## config.mk

```make
export PLATFORM = ihp-sg13g2
export DESIGN_NAME = irrigation_sequencer
export DESIGN_NICKNAME = d
export VERILOG_FILES = /design/src/rtl/irrigation_sequencer.sv
export SDC_FILE = /design/constraint.sdc
export NUM_CORES = 1
export LEC_CHECK = 0
export BUFFER_PORTS_ARGS = -buffer_cell sg13g2_buf_2
export CELL_PAD_IN_SITES_DETAIL_PLACEMENT = 1
export CELL_PAD_IN_SITES_GLOBAL_PLACEMENT = 1
export CORE_MARGIN = 25
export CORE_UTILIZATION = 44
export CTS_CLUSTER_DIAMETER = 150
export CTS_CLUSTER_SIZE = 6
export DETAILED_ROUTE_END_ITERATION = 12
export HOLD_SLACK_MARGIN = 0.08
export PLACE_DENSITY = 0.8
export SETUP_SLACK_MARGIN = 0.3
export SLEW_MARGIN = 20
export SYNTH_ARGS = -nofsm -noshare
export SYNTH_HDL_FRONTEND = slang
export SYNTH_SLANG_ARGS = --single-unit
```

## constraint.sdc

```tcl
create_clock -name clk -period 1.2 [get_ports clk]
set_clock_uncertainty 0.1 [all_clocks]
set_input_delay 0 -clock clk [delete_from_list [all_inputs] [get_ports clk]]
set_output_delay 0 -clock clk [all_outputs]
set_load 0.02 [all_outputs]
```

## src/rtl/irrigation_sequencer.sv

```systemverilog
`default_nettype none
// ============================================================================
// Module     : irrigation_sequencer
// Description: Clocked valve sequencer for the irrigation tank. It debounces
//              the sensors, holds minimum on-times, switches the valves
//              break-before-make and latches faults. The optional manual
//              override is built when MANUAL_OVERRIDE_EN is defined.
// Revision   : 1.0 - initial release
// ============================================================================
module irrigation_sequencer #(
    parameter int DEBOUNCE_CYCLES = 4,
    parameter int MIN_ON_CYCLES   = 16,
    parameter int SETTLE_CYCLES   = 2,
    parameter int FILL_TIMEOUT    = 64
) (
    input  logic       clk,
    input  logic       rst_n,
    input  logic       H,
    input  logic       M,
    input  logic       L,
    input  logic       Us,
    input  logic       Ua,
    input  logic       T,
`ifdef MANUAL_OVERRIDE_EN
    input  logic       Man,
    input  logic       ManSpray,
`endif
    input  logic       FaultClr,
    output logic       Ve,
    output logic       Vs,
    output logic       Bs,
    output logic       Al,
    output logic       Fault,
    output logic [2:0] State
);

`ifdef MANUAL_OVERRIDE_EN
    localparam int c_NUM_SENS = 8;
`else
    localparam int c_NUM_SENS = 6;
`endif
    localparam int c_DB_W   = $clog2(DEBOUNCE_CYCLES + 1);
    localparam int c_ON_W   = $clog2(MIN_ON_CYCLES + 1);
    localparam int c_SET_W  = $clog2(SETTLE_CYCLES + 1);
    localparam int c_FILL_W = $clog2(FILL_TIMEOUT + 1);

    localparam logic [2:0] c_IDLE   = 3'd0;
    localparam logic [2:0] c_SETTLE = 3'd1;
    localparam logic [2:0] c_DRIP   = 3'd2;
    localparam logic [2:0] c_SPRAY  = 3'd3;
    localparam logic [2:0] c_FAULT  = 3'd4;

    localparam logic [1:0] c_D_NONE  = 2'd0;
    localparam logic [1:0] c_D_DRIP  = 2'd1;
    localparam logic [1:0] c_D_SPRAY = 2'd2;

    logic [c_NUM_SENS-1:0] w_raw;
    logic [c_NUM_SENS-1:0] w_deb;

`ifdef MANUAL_OVERRIDE_EN
    assign w_raw = {ManSpray, Man, T, Ua, Us, L, M, H};
`else
    assign w_raw = {T, Ua, Us, L, M, H};
`endif

    // Debounced value follows the synchroniser only after a full run of
    // differing samples; any sample equal to the current value restarts it.
    for (genvar gi = 0; gi < c_NUM_SENS; gi++) begin : g_sens
        logic              r_meta;
        logic              r_sync;
        logic              r_deb;
        logic [c_DB_W-1:0] r_cnt;

        always_ff @(posedge clk or negedge rst_n) begin
            if (!rst_n) begin
                r_meta <= 1'b0;
                r_sync <= 1'b0;
                r_deb  <= 1'b0;
                r_cnt  <= '0;
            end else begin
                r_meta <= w_raw[gi];
                r_sync <= r_meta;
                if (r_sync == r_deb) begin
                    r_cnt <= '0;
                end else if (r_cnt == c_DB_W'(DEBOUNCE_CYCLES - 1)) begin
                    r_deb <= r_sync;
                    r_cnt <= '0;
                end else begin
                    r_cnt <= r_cnt + c_DB_W'(1);
                end
            end
        end

        assign w_deb[gi] = r_deb;
    end

    logic w_h, w_m, w_l, w_us, w_ua, w_t;
    assign w_h  = w_deb[0];
    assign w_m  = w_deb[1];
    assign w_l  = w_deb[2];
    assign w_us = w_deb[3];
    assign w_ua = w_deb[4];
    assign w_t  = w_deb[5];

    logic w_vazio, w_baixo, w_medio, w_cheio, w_erro, w_waterOk;
    assign w_vazio   = ~w_h & ~w_m & ~w_l;
    assign w_baixo   = ~w_h & ~w_m &  w_l;
    assign w_medio   = ~w_h &  w_m &  w_l;
    assign w_cheio   =  w_h &  w_m &  w_l;
    assign w_erro    = (w_m & ~w_l) | (w_h & ~w_m);
    assign w_waterOk = ~w_vazio & ~w_erro;

    logic [1:0] w_levelCode;
    assign w_levelCode = w_cheio ? 2'd3 : w_medio ? 2'd2 : w_baixo ? 2'd1 : 2'd0;

    logic [1:0] w_demand;
    always_comb begin
        w_demand = c_D_NONE;
`ifdef MANUAL_OVERRIDE_EN
        if (w_deb[6])
            w_demand = w_deb[7] ? c_D_SPRAY : c_D_DRIP;
        else
`endif
        if (!w_us) begin
            if (!w_ua)
                w_demand = c_D_SPRAY;
            else if (w_t | w_baixo)
                w_demand = c_D_DRIP;
            else
                w_demand = c_D_SPRAY;
        end
    end

    logic [2:0]          r_state;
    logic                r_ve, r_vs, r_bs, r_al, r_fault;
    logic [1:0]          r_prevLevel;
    logic [c_FILL_W-1:0] r_fillCnt;
    logic [c_SET_W-1:0]  r_settleCnt;
    logic [c_ON_W-1:0]   r_onCnt;

    logic w_levelUp, w_fillTimeout, w_minDone, w_settleDone;
    assign w_levelUp     = w_levelCode > r_prevLevel;
    assign w_fillTimeout = r_ve & ~w_levelUp & (r_fillCnt == c_FILL_W'(FILL_TIMEOUT - 1));
    assign w_minDone     = r_onCnt == c_ON_W'(MIN_ON_CYCLES - 1);
    assign w_settleDone  = r_settleCnt == c_SET_W'(SETTLE_CYCLES - 1);

    logic [2:0] w_next;
    always_comb begin
        w_next = r_state;
        case (r_state)
            c_IDLE: begin
                if (w_erro || w_fillTimeout)
                    w_next = c_FAULT;
                else if (w_demand != c_D_NONE && w_waterOk)
                    w_next = c_SETTLE;
            end
            c_SETTLE: begin
                if (w_erro || w_fillTimeout)
                    w_next = c_FAULT;
                else if (w_demand == c_D_NONE || !w_waterOk)
                    w_next = c_IDLE;
                else if (w_settleDone)
                    w_next = (w_demand == c_D_SPRAY) ? c_SPRAY : c_DRIP;
            end
            c_DRIP, c_SPRAY: begin
                if (w_erro || w_fillTimeout)
                    w_next = c_FAULT;
                else if (w_vazio)
                    w_next = c_IDLE;
                else if (w_minDone &&
                         w_demand != ((r_state == c_DRIP) ? c_D_DRIP : c_D_SPRAY))
                    w_next = (w_demand == c_D_NONE) ? c_IDLE : c_SETTLE;
            end
            c_FAULT: begin
                if (FaultClr && !w_erro)
                    w_next = c_IDLE;
            end
            default: w_next = c_IDLE;
        endcase
    end

    // Inlet hysteresis: open when low, close when full, keep value at mid.
    logic w_veNext;
    always_comb begin
        w_veNext = r_ve;
        if (w_next == c_FAULT || w_erro)
            w_veNext = 1'b0;
        else if (w_vazio || w_baixo)
            w_veNext = 1'b1;
        else if (w_cheio)
            w_veNext = 1'b0;
    end

    always_ff @(posedge clk or negedge rst_n) begin
        if (!rst_n) begin
            r_state     <= c_IDLE;
            r_ve        <= 1'b0;
            r_vs        <= 1'b0;
            r_bs        <= 1'b0;
            r_al        <= 1'b0;
            r_fault     <= 1'b0;
            r_prevLevel <= 2'd0;
            r_fillCnt   <= '0;
            r_settleCnt <= '0;
            r_onCnt     <= '0;
        end else begin
            r_state     <= w_next;
            r_vs        <= (w_next == c_DRIP);
            r_bs        <= (w_next == c_SPRAY);
            r_fault     <= (w_next == c_FAULT);
            r_al        <= (w_next == c_FAULT) | w_vazio | w_baixo;
            r_ve        <= w_veNext;
            r_prevLevel <= w_levelCode;

            if (!r_ve || w_levelUp || w_next == c_FAULT)
                r_fillCnt <= '0;
            else
                r_fillCnt <= r_fillCnt + c_FILL_W'(1);

            if (r_state == c_SETTLE && w_next == c_SETTLE)
                r_settleCnt <= r_settleCnt + c_SET_W'(1);
            else
                r_settleCnt <= '0;

            if (w_next == r_state && (r_state == c_DRIP || r_state == c_SPRAY)) begin
                if (!w_minDone)
                    r_onCnt <= r_onCnt + c_ON_W'(1);
            end else begin
                r_onCnt <= '0;
            end
        end
    end

    assign Ve    = r_ve;
    assign Vs    = r_vs;
    assign Bs    = r_bs;
    assign Al    = r_al;
    assign Fault = r_fault;
    assign State = r_state;

endmodule
`default_nettype wire
```

==> reports/results.tsv, run 1 <==
metric	value	unit
result of the run	complete, but fails checks	
violated checks	max-fanout violations, negative setup slack	
Clk Latency, worst-skew pair	330	ps
number of clock buffers inserted by TritonCTS	17	
maximum number of pins on one net before global-route repair	17	
overall via count from detail_route	1810	
final non-filler cell area	5850	um2
highest clock rate	0.793	GHz
final routed wire length divided by cell count	23.2	um
clock period minus worst slack	1260	ps
Final Net Count	324	
floorplan die area	23000	um2
most used cells in the layout excluding fill and tap cells	dfrbpq_1 (50), buf_1 (48), nor2_1 (37)	
largest area contributor in the synthesized netlist	dfrbpq_1	
fin crit share	1.05	
Post-Synthesis Net Count	234	
cell count after placement	271	
Metal2 capacity usage during global routing	0.133	
number of ports placed on the die boundary	17	
Power per Cell Area	1090	nW/um2
area grow syn2layout	28.7	%
GR Overflow Total	0	
all-layer global routing usage	0.0477	
die boundary height	152	um
WP data required	1300	ps
share of final-layout standard cells stronger than drive strength 1	0.201	
number of endpoints failing setup at the final stage	14	
Port-buffer cells	16	
drc violations	0	
clock tree from TritonCTS	built	
CP endpoint kind	flip-flop	
initial cell density of the core	0.459	
clock tree root driver cell	buf_4	
sum of routed wire length over all layers	7620	um
worst max-slew margin expressed relative to the limit	0.900	
dominant cells by area after synthesis	dfrbpq_1 (64%), nor2_1 (6.4%), xnor2_1 (5.1%)	
final hold violations	0	
setup repair after global routing missed its margin	yes	
class of the tightest hold or removal check	flip-flop to flip-flop	
worst hold slack	93.1	ps
Detail Route Antenna Nets	0	
cell area reported after detailed placement	4930	um2
vias in the first global route	1993	
most frequent standard cell in the layout excluding fill and tap cells	dfrbpq_1	
GR peak layer	Metal2	
Clock transition at path regs	30	ps
starting DRC count in detailed routing	83	
clock sink count	59	
number of buffers on the longest clock path	2	
final RePlAce weighted congestion	0.443	
signal arrival time at the worst endpoint	1360	ps
share of synthesized area occupied by flip-flops and latches	0.635	
Layout Utilization	0.591	
worst setup slack after layout	-61.6	ps
startpoint types	flip-flop	
portion of synthesized cell area occupied by the leading cell type	0.635	
Cell Count, Final, Fillers Out	328	
n_taps	0	
count of cells along the worst hold path	0	
flip-flop and latch count after synthesis	59	
leakage	259	nW
CTS H-Tree Depth	4	
pins over their fanout limit	1	
Syn Std Cell Area	4550	um2
# diodes	0	
Post-Synthesis Cells	225	
fill count	609	
wire length of the first global-routing pass	12200	um
final HPWL from detailed placement	5200	um
length in cells of the worst reg-to-reg path	6	
placeable core region	9910	um2
average vias per placed instance	5.52	
Synthesis Warnings	1	
number of distinct library cell variants in the gate-level netlist after synthesis	31	
total iterations of the first detailed-routing run	4	
largest fanout of any net on the critical path	5	
average cell area after synthesis	20.2	um2
worst IR drop on VDD	5.62	mV
count of pins over their slew limit	0	
Metal4 track demand over resource	0	
max-cap violations	0	
cell row count	26	
sum of negative setup slack	-539	ps
Worst Tran Pin Value	250	ps
Worst Path Class, Setup	flip-flop to flip-flop	
Horiz. Die Dim	152	um
number of antenna violations at the first check in global routing	0	
Metal3 usage in global routing	0.0654	
[cell families (layout without fill, tap and decap cells)]
kind of cell / count (synthesis) / after routing / synth area share
flip-flops: 59 / 59 / 0.635
XOR/XNOR: 20 / 20 / 0.0638
buffers and inverters: 12 / 115 / 0.0235
multiplexers: 6 / 6 / 0.0239
AO/OA/AOI/OAI: 20 / 20 / 0.0447
AND/OR/NAND/NOR: 108 / 108 / 0.209
[report_power, final]
group          switching [mW]  internal (mW)
clock network           0.587           1.11
logic                   0.632          0.591
registers               0.250           3.19
total                    1.47           4.88
[path summary, 6_finish.rpt]
path | start | endpoint | slack [ps]
worst max-delay path | r_fillCnt[1]$_DFF_PN0_ | r_settleCnt[1]$_DFF_PN0_ | -60
worst min register to register | g_sens[2].r_meta$_DFF_PN0_ | g_sens[2].r_sync$_DFF_PN0_ | 90
worst max register to register | r_fillCnt[1]$_DFF_PN0_ | r_settleCnt[1]$_DFF_PN0_ | -60
min in group asynchronous | rst_n | g_sens[3].r_meta$_DFF_PN0_ | 130
max in group asynchronous | rst_n | r_settleCnt[1]$_DFF_PN0_ | 400
worst min-delay path | g_sens[2].r_meta$_DFF_PN0_ | g_sens[2].r_sync$_DFF_PN0_ | 90
[repair_timing]
item / 4_1_cts / 5_1_grt
gates resized for setup: 15 / 8
pin swaps: 11 / 11
hold endpoints to repair: 38 / 0
endpoints found under the setup margin: 21 / 23
setup buffers: 7 / 4
hold buffers: 14 / 0
[cells in the mapped netlist, drive strengths merged]
cell / count
a21o: 5
a21oi: 6
a22oi: 2
and2: 3
and3: 4
and4: 2
buf: 5
dfrbpq: 59
inv: 7
mux2: 6
nand2: 21
nand2b: 5
nand3: 8
nand3b: 2
nand4: 3
nor2: 40
nor2b: 3
nor3: 5
nor4: 7
o21ai: 7
or2: 3
or3: 1
or4: 1
xnor2: 16
xor2: 4
[cell type report]
class,count,area [um2],area share
repair buffers,76,766,0.131
inverters,7,38.1,0.00651
multi-input cells,154,1650,0.282
flip-flops and latches,59,2910,0.497
clock buffers,27,464,0.0794
clock inverters,5,27.2,0.00465
[critical path, stage by stage (launching register included)]
cell and delay, ps:
dfrbpq_2 190, and4_2 200, nand3_1 120, nor4_2 220, or2_1 170, buf_8 110, nor4_2 30
[metrics by stage]
step / power, mW / setup WS (ps)
2_1_floorplan: 4.16 / 45.1
3_3_place_gp: 4.48 / 20.6
3_5_place_dp: 4.52 / -32.8
4_1_cts: 6.36 / -25.0
5_1_grt: 6.68 / -111
6_report: 6.35 / -61.6
[sequential cells by signal (all words and copies together), names as in the netlist]
| signal | flops |
|---|---|
| Al | 1 |
| Bs | 1 |
| Fault | 1 |
| State | 2 |
| Ve | 1 |
| Vs | 1 |
| g_sens.r_cnt | 18 |
| g_sens.r_deb | 6 |
| g_sens.r_meta | 6 |
| g_sens.r_sync | 6 |
| r_fillCnt | 7 |
| r_onCnt | 5 |
| r_prevLevel | 2 |
| r_settleCnt | 2 |
[layer usage]
metal / up-vias / wire length (um) / share of wire
Metal5: - / 0 / 0
Metal4: 0 / 43 / 0.0056
Metal3: 18 / 2700 / 0.35
Metal2: 791 / 4880 / 0.64
Metal1: 1001 / - / -
Note: power is estimated with default switching activity, not from simulation.
==> inputs of run 2 (changes only) <==
--- a/config.mk
+++ b/config.mk
@@ -14,7 +14,7 @@
 export CTS_CLUSTER_SIZE = 6
 export DETAILED_ROUTE_END_ITERATION = 12
 export HOLD_SLACK_MARGIN = 0.08
-export PLACE_DENSITY = 0.8
+export PLACE_DENSITY_LB_ADDON = 0.1
 export SETUP_SLACK_MARGIN = 0.3
 export SLEW_MARGIN = 20
 export SYNTH_ARGS = -nofsm -noshare
==> reports/results.tsv, run 2 (synthesis results as in run 1) <==
metric	value	unit
highest clock rate	0.813	GHz
average vias per placed instance	5.49	
final routed wire length divided by cell count	22.6	um
placeable core region	9910	um2
max-cap violations	0	
maximum number of pins on one net before global-route repair	17	
register name with the most flops	g_sens.r_cnt	
number of ports placed on the die boundary	17	
n_taps	0	
drc violations	0	
final non-filler cell area	5910	um2
clock tree root driver cell	buf_4	
clock period minus worst slack	1230	ps
Cell Count, Final, Fillers Out	329	
class of the tightest hold or removal check	flip-flop to flip-flop	
most used cells in the layout excluding fill and tap cells	dfrbpq_1 (52), buf_1 (45), nor2_1 (36)	
worst setup slack after layout	-29.4	ps
leakage	260	nW
Horiz. Die Dim	152	um
setup repair after global routing missed its margin	yes	
die boundary height	152	um
most frequent standard cell in the layout excluding fill and tap cells	dfrbpq_1	
Metal3 routed wirelength	2820	um
share of final-layout standard cells stronger than drive strength 1	0.210	
Layout Utilization	0.596	
floorplan die area	23000	um2
largest fanout of any net on the critical path	5	
number of buffers on the longest clock path	2	
pins over their fanout limit	1	
fill count	604	
Power per Cell Area	1080	nW/um2
signal arrival time at the worst endpoint	1330	ps
final RePlAce weighted congestion	0.443	
most used cell, CP	nor4_2	
clock tree from TritonCTS	built	
sum of routed wire length over all layers	7430	um
starting DRC count in detailed routing	83	
vias in the first global route	1977	
violated checks	max-fanout violations, negative setup slack	
Worst Tran Pin Value	259	ps
cell row count	26	
CTS H-Tree Depth	4	
largest registers	g_sens.r_cnt (18), r_fillCnt (7)	
worst stage delay on the critical path	220	ps
initial cell density of the core	0.459	
GR Overflow Total	0	
fin crit share	1.02	
total iterations of the first detailed-routing run	4	
Clk Latency, worst-skew pair	330	ps
worst max-slew margin expressed relative to the limit	0.897	
Final Net Count	326	
number of endpoints failing setup at the final stage	12	
area grow syn2layout	29.9	%
overall via count from detail_route	1807	
number of antenna violations at the first check in global routing	0	
clock sink count	59	
count of pins over their slew limit	0	
worst IR drop on VDD	14.7	mV
WP data required	1300	ps
final hold violations	0	
Routed Metal4 length	76	um
all-layer global routing usage	0.0463	
DRT Metal2 WL	4530	um
cell area reported after detailed placement	4950	um2
number of flip-flops under the largest register name	18	
Port-buffer cells	16	
Final Power	6.36	mW
cell with the largest stage delay on the worst path	nor4_2	
wire length of the first global-routing pass	12200	um
setup slack after placement	-8.81	ps
number of clock buffers inserted by TritonCTS	17	
Clock transition at path regs	30	ps
CP endpoint kind	flip-flop	
Worst Path Class, Setup	flip-flop to flip-flop	
Detail Route Antenna Nets	0	
final HPWL from detailed placement	5190	um
cell chain of the critical path	and4_2 -> nand3_1 -> nor4_2 -> or2_2 -> buf_8 -> nor4_2	
result of the run	complete, but fails checks	
startpoint types	flip-flop	
cell count after placement	274	
# diodes	0	
## run 2: metrics by stage
step / TNS, ps / hold slack [ps]
finish: -200 / 90.6
global route: -1290 / 93.8
CTS: -24.6 / 92.9
detailed placement: -15.1 / -7.86
global placement: -21.5 / -8.95
floorplan: 0 / -67.8
## run 2: routing by layer
layer / vias to the layer above / global-route usage / share of wire
Metal1: 1005 / - / -
Metal2: 792 / 0.125 / 0.61
Metal3: 10 / 0.0666 / 0.38
Metal4: 0 / 0 / 0.010
Metal5: - / 0 / 0
## run 2: area by class of cell
class                      count  area [um2]  area share
sequential                    59        2900       0.491
multi-input combinational    154        1650       0.279
timing repair buffer          78         831       0.141
clock buffer                  26         457      0.0774
inverter                       7        38.1     0.00645
clock inverter                 5        27.2     0.00461
## run 2: timing repair
action | CTS | global route
hold endpoints to repair | 32 | 0
pin swaps | 3 | 19
setup endpoints to repair | 23 | 27
hold buffers | 14 | 0
gates cloned | 0 | 0
gates resized for setup | 6 | 21
setup buffers | 4 | 6
## run 2: final timing paths
path	startpoint	endpoint	slack, ps	cells past startpoint
worst max-delay path	r_fillCnt[1]$_DFF_PN0_	r_onCnt[2]$_DFFE_PN0P_	-30	6
worst min register to register	g_sens[0].r_meta$_DFF_PN0_	g_sens[0].r_sync$_DFF_PN0_	90	0
worst max register to register	r_fillCnt[1]$_DFF_PN0_	r_onCnt[2]$_DFFE_PN0P_	-30	6
max in group asynchronous	rst_n	Al$_DFF_PN0_	460	4
min in group asynchronous	rst_n	r_fillCnt[2]$_DFF_PN0_	160	2
worst min-delay path	g_sens[0].r_meta$_DFF_PN0_	g_sens[0].r_sync$_DFF_PN0_	90	0
## run 2: power breakdown
part	switching, mW	internal (mW)	total (mW)
Clock	0.589	1.10	1.69
Sequential	0.233	3.18	3.42
Combinational	0.647	0.612	1.26
## run 2: critical path, delay by kind of cell, from the launching register on
kind                   cells  cell delay, ps
buffers and inverters      1              90
DFF                        1             180
and+or+nand+nor            5             730
==> inputs of run 3 (changes only) <==
--- a/config.mk
+++ b/config.mk
@@ -5,9 +5,11 @@
 export SDC_FILE = /design/constraint.sdc
 export NUM_CORES = 1
 export LEC_CHECK = 0
+export ABC_CLOCK_PERIOD_IN_PS = 1200
 export BUFFER_PORTS_ARGS = -buffer_cell sg13g2_buf_2
 export CELL_PAD_IN_SITES_DETAIL_PLACEMENT = 1
 export CELL_PAD_IN_SITES_GLOBAL_PLACEMENT = 1
+export CORE_ASPECT_RATIO = 0.9
 export CORE_MARGIN = 25
 export CORE_UTILIZATION = 44
 export CTS_CLUSTER_DIAMETER = 150
==> reports/results.tsv, run 3 (synthesis results as in run 1) <==
metric	value	unit
number of endpoints failing setup at the final stage	7	
WP data required	1310	ps
Final Net Count	320	
final RePlAce weighted congestion	0.492	
average vias per placed instance	5.67	
CTS H-Tree Depth	4	
Port-buffer cells	16	
vias in the first global route	2051	
Worst Tran Pin Value	243	ps
count of pins over their slew limit	0	
total iterations of the first detailed-routing run	4	
number of clock buffers inserted by TritonCTS	17	
worst max-slew margin expressed relative to the limit	0.903	
worst-case hold path end point	g_sens[0].r_sync$_DFF_PN0_	
starting DRC count in detailed routing	112	
n_taps	0	
worst IR drop on VDD	9.90	mV
placeable core region	10100	um2
setup slack after placement	-20.6	ps
Power per Cell Area	1090	nW/um2
fill count	620	
fin crit share	1.01	
drc violations	0	
die boundary height	146	um
all-layer global routing usage	0.0498	
Clock transition at path regs	30	ps
Sw Pwr	1.47	mW
overall via count from detail_route	1833	
max-cap violations	0	
Net Sw Frac	0.233	
signal arrival time at the worst endpoint	1320	ps
share of power burned in registers	0.541	
worst setup slack after layout	-17.1	ps
most used cells in the layout excluding fill and tap cells	dfrbpq_1 (52), buf_1 (39), nor2_1 (34)	
register name with the most flops	g_sens.r_cnt	
final hold violations	0	
Detail Route Antenna Nets	0	
part of the power in combinational logic	0.189	
most frequent standard cell in the layout excluding fill and tap cells	dfrbpq_1	
critical register-to-register path endpoint	r_onCnt[3]$_DFFE_PN0P_	
Hold Startpoint	g_sens[0].r_meta$_DFF_PN0_	
number of ports placed on the die boundary	17	
setup repair after global routing missed its margin	yes	
CP endpoint kind	flip-flop	
maximum number of pins on one net before global-route repair	17	
worst hold slack	92.7	ps
clock period minus worst slack	1220	ps
Worst Path Class, Setup	flip-flop to flip-flop	
final routed wire length divided by cell count	23.3	um
clock tree from TritonCTS	built	
GR Overflow Total	0	
area grow syn2layout	28.3	%
clock tree root driver cell	buf_4	
floorplan die area	23000	um2
Metal3 routed wirelength	3210	um
class of the tightest hold or removal check	flip-flop to flip-flop	
worst reg2reg path startpoint	r_fillCnt[3]$_DFF_PN0_	
largest registers	g_sens.r_cnt (18), r_fillCnt (7)	
sum of routed wire length over all layers	7520	um
Horiz. Die Dim	157	um
Clk Latency, worst-skew pair	340	ps
pins over their fanout limit	1	
worst stage delay on the critical path	190	ps
cell chain of the critical path	and4_2 -> nand3_1 -> nor4_2 -> or2_1 -> buf_8 -> nor4_2	
highest clock rate	0.822	GHz
violated checks	max-fanout violations, negative setup slack	
number of flip-flops under the largest register name	18	
Final Power	6.34	mW
Cell Int Power	4.86	mW
clock sink count	59	
leakage	273	nW
number of buffers on the longest clock path	2	
Clock power frac	0.269	
result of the run	complete, but fails checks	
final HPWL from detailed placement	5340	um
DRT Metal2 WL	4240	um
count of cells along the worst hold path	0	
number of antenna violations at the first check in global routing	0	
Routed Metal4 length	75	um
cell with the largest stage delay on the worst path	and4_2	
# diodes	0	
initial cell density of the core	0.452	
most used cell, CP	nor4_2	
wire length of the first global-routing pass	12400	um
cell row count	25	
largest fanout of any net on the critical path	6	
length in cells of the worst reg-to-reg path	6	
share of final-layout standard cells stronger than drive strength 1	0.220	
startpoint types	flip-flop	
setup slack on the worst flop-to-flop path	-20	ps
## run 3: changes by cell type in the layout (fill, tap and decap cells not counted), moves of 2 or more
cell and change:
nor2_2 +2, buf_1 -6, buf_8 -3, nor2_1 -2
buf_2 +2
## run 3: worst max path at each step
stage / startpoint / endpoint / slack [ps]
finish: r_fillCnt[3]$_DFF_PN0_ / r_onCnt[3]$_DFFE_PN0P_ / -20
global route: r_fillCnt[3]$_DFF_PN0_ / r_onCnt[3]$_DFFE_PN0P_ / -110
CTS: r_fillCnt[3]$_DFF_PN0_ / r_onCnt[3]$_DFFE_PN0P_ / 10
detailed placement: r_fillCnt[2]$_DFF_PN0_ / State[0]$_DFF_PN0_ / -20
global placement: g_sens[0].r_deb$_DFFE_PN0P_ / Vs$_DFF_PN0_ / -2
floorplan: r_fillCnt[0]$_DFF_PN0_ / Bs$_DFF_PN0_ / 50
## run 3: metrics by stage
| stage | utilization | cells | setup TNS (ps) | area [um2] |
|---|---|---|---|---|
| detailed placement | 0.488 | 270 | -100 | 4910 |
| CTS | 0.569 | 322 | 0 | 5730 |
| global route | 0.580 | 323 | -1500 | 5840 |
| global placement | 0.488 | 270 | -1.50 | 4910 |
| floorplan | - | 225 | 0 | 4570 |
| finish | 0.580 | 323 | -76.6 | 5840 |
## run 3: area by class of cell
type	count	area, um2	share of cell area
Inverter	7	38.1	0.00653
Multi-Input combinational cell	154	1660	0.285
Clock inverter	5	27.2	0.00466
Timing Repair Buffer	72	749	0.128
Clock buffer	26	457	0.0783
Sequential cell	59	2900	0.497
## run 3: power groups by stage
stage	registers (mW)	logic [mW]	clock network, mW
finish	3.43	1.20	1.71
global route	3.47	1.34	1.85
detailed placement	3.44	1.05	0
global placement	3.42	1.03	0
floorplan	3.39	0.761	0
CTS	3.43	1.11	1.75
## run 3: worst max-delay path, delay by kind of cell (launching register included)
family | cells | cell delay [ps]
AND/OR/NAND/NOR | 5 | 690
flip-flops | 1 | 180
buffers and inverters | 1 | 110
## run 3: timing repair
| item | 4_1_cts | 5_1_grt |
|---|---|---|
| hold endpoints to repair | 48 | 0 |
| setup buffers | 7 | 1 |
| gates resized for setup | 13 | 12 |
| hold buffers | 14 | 0 |
| pin swaps | 7 | 7 |
| setup endpoints to repair | 21 | 25 |
## run 3: layer usage
metal   track usage  share of wire  vias to the layer above
Metal1            -              -                      988
Metal2        0.124           0.56                      826
Metal3       0.0792           0.43                       19
Metal4            0          0.010                        0
Metal5            0              0                        -
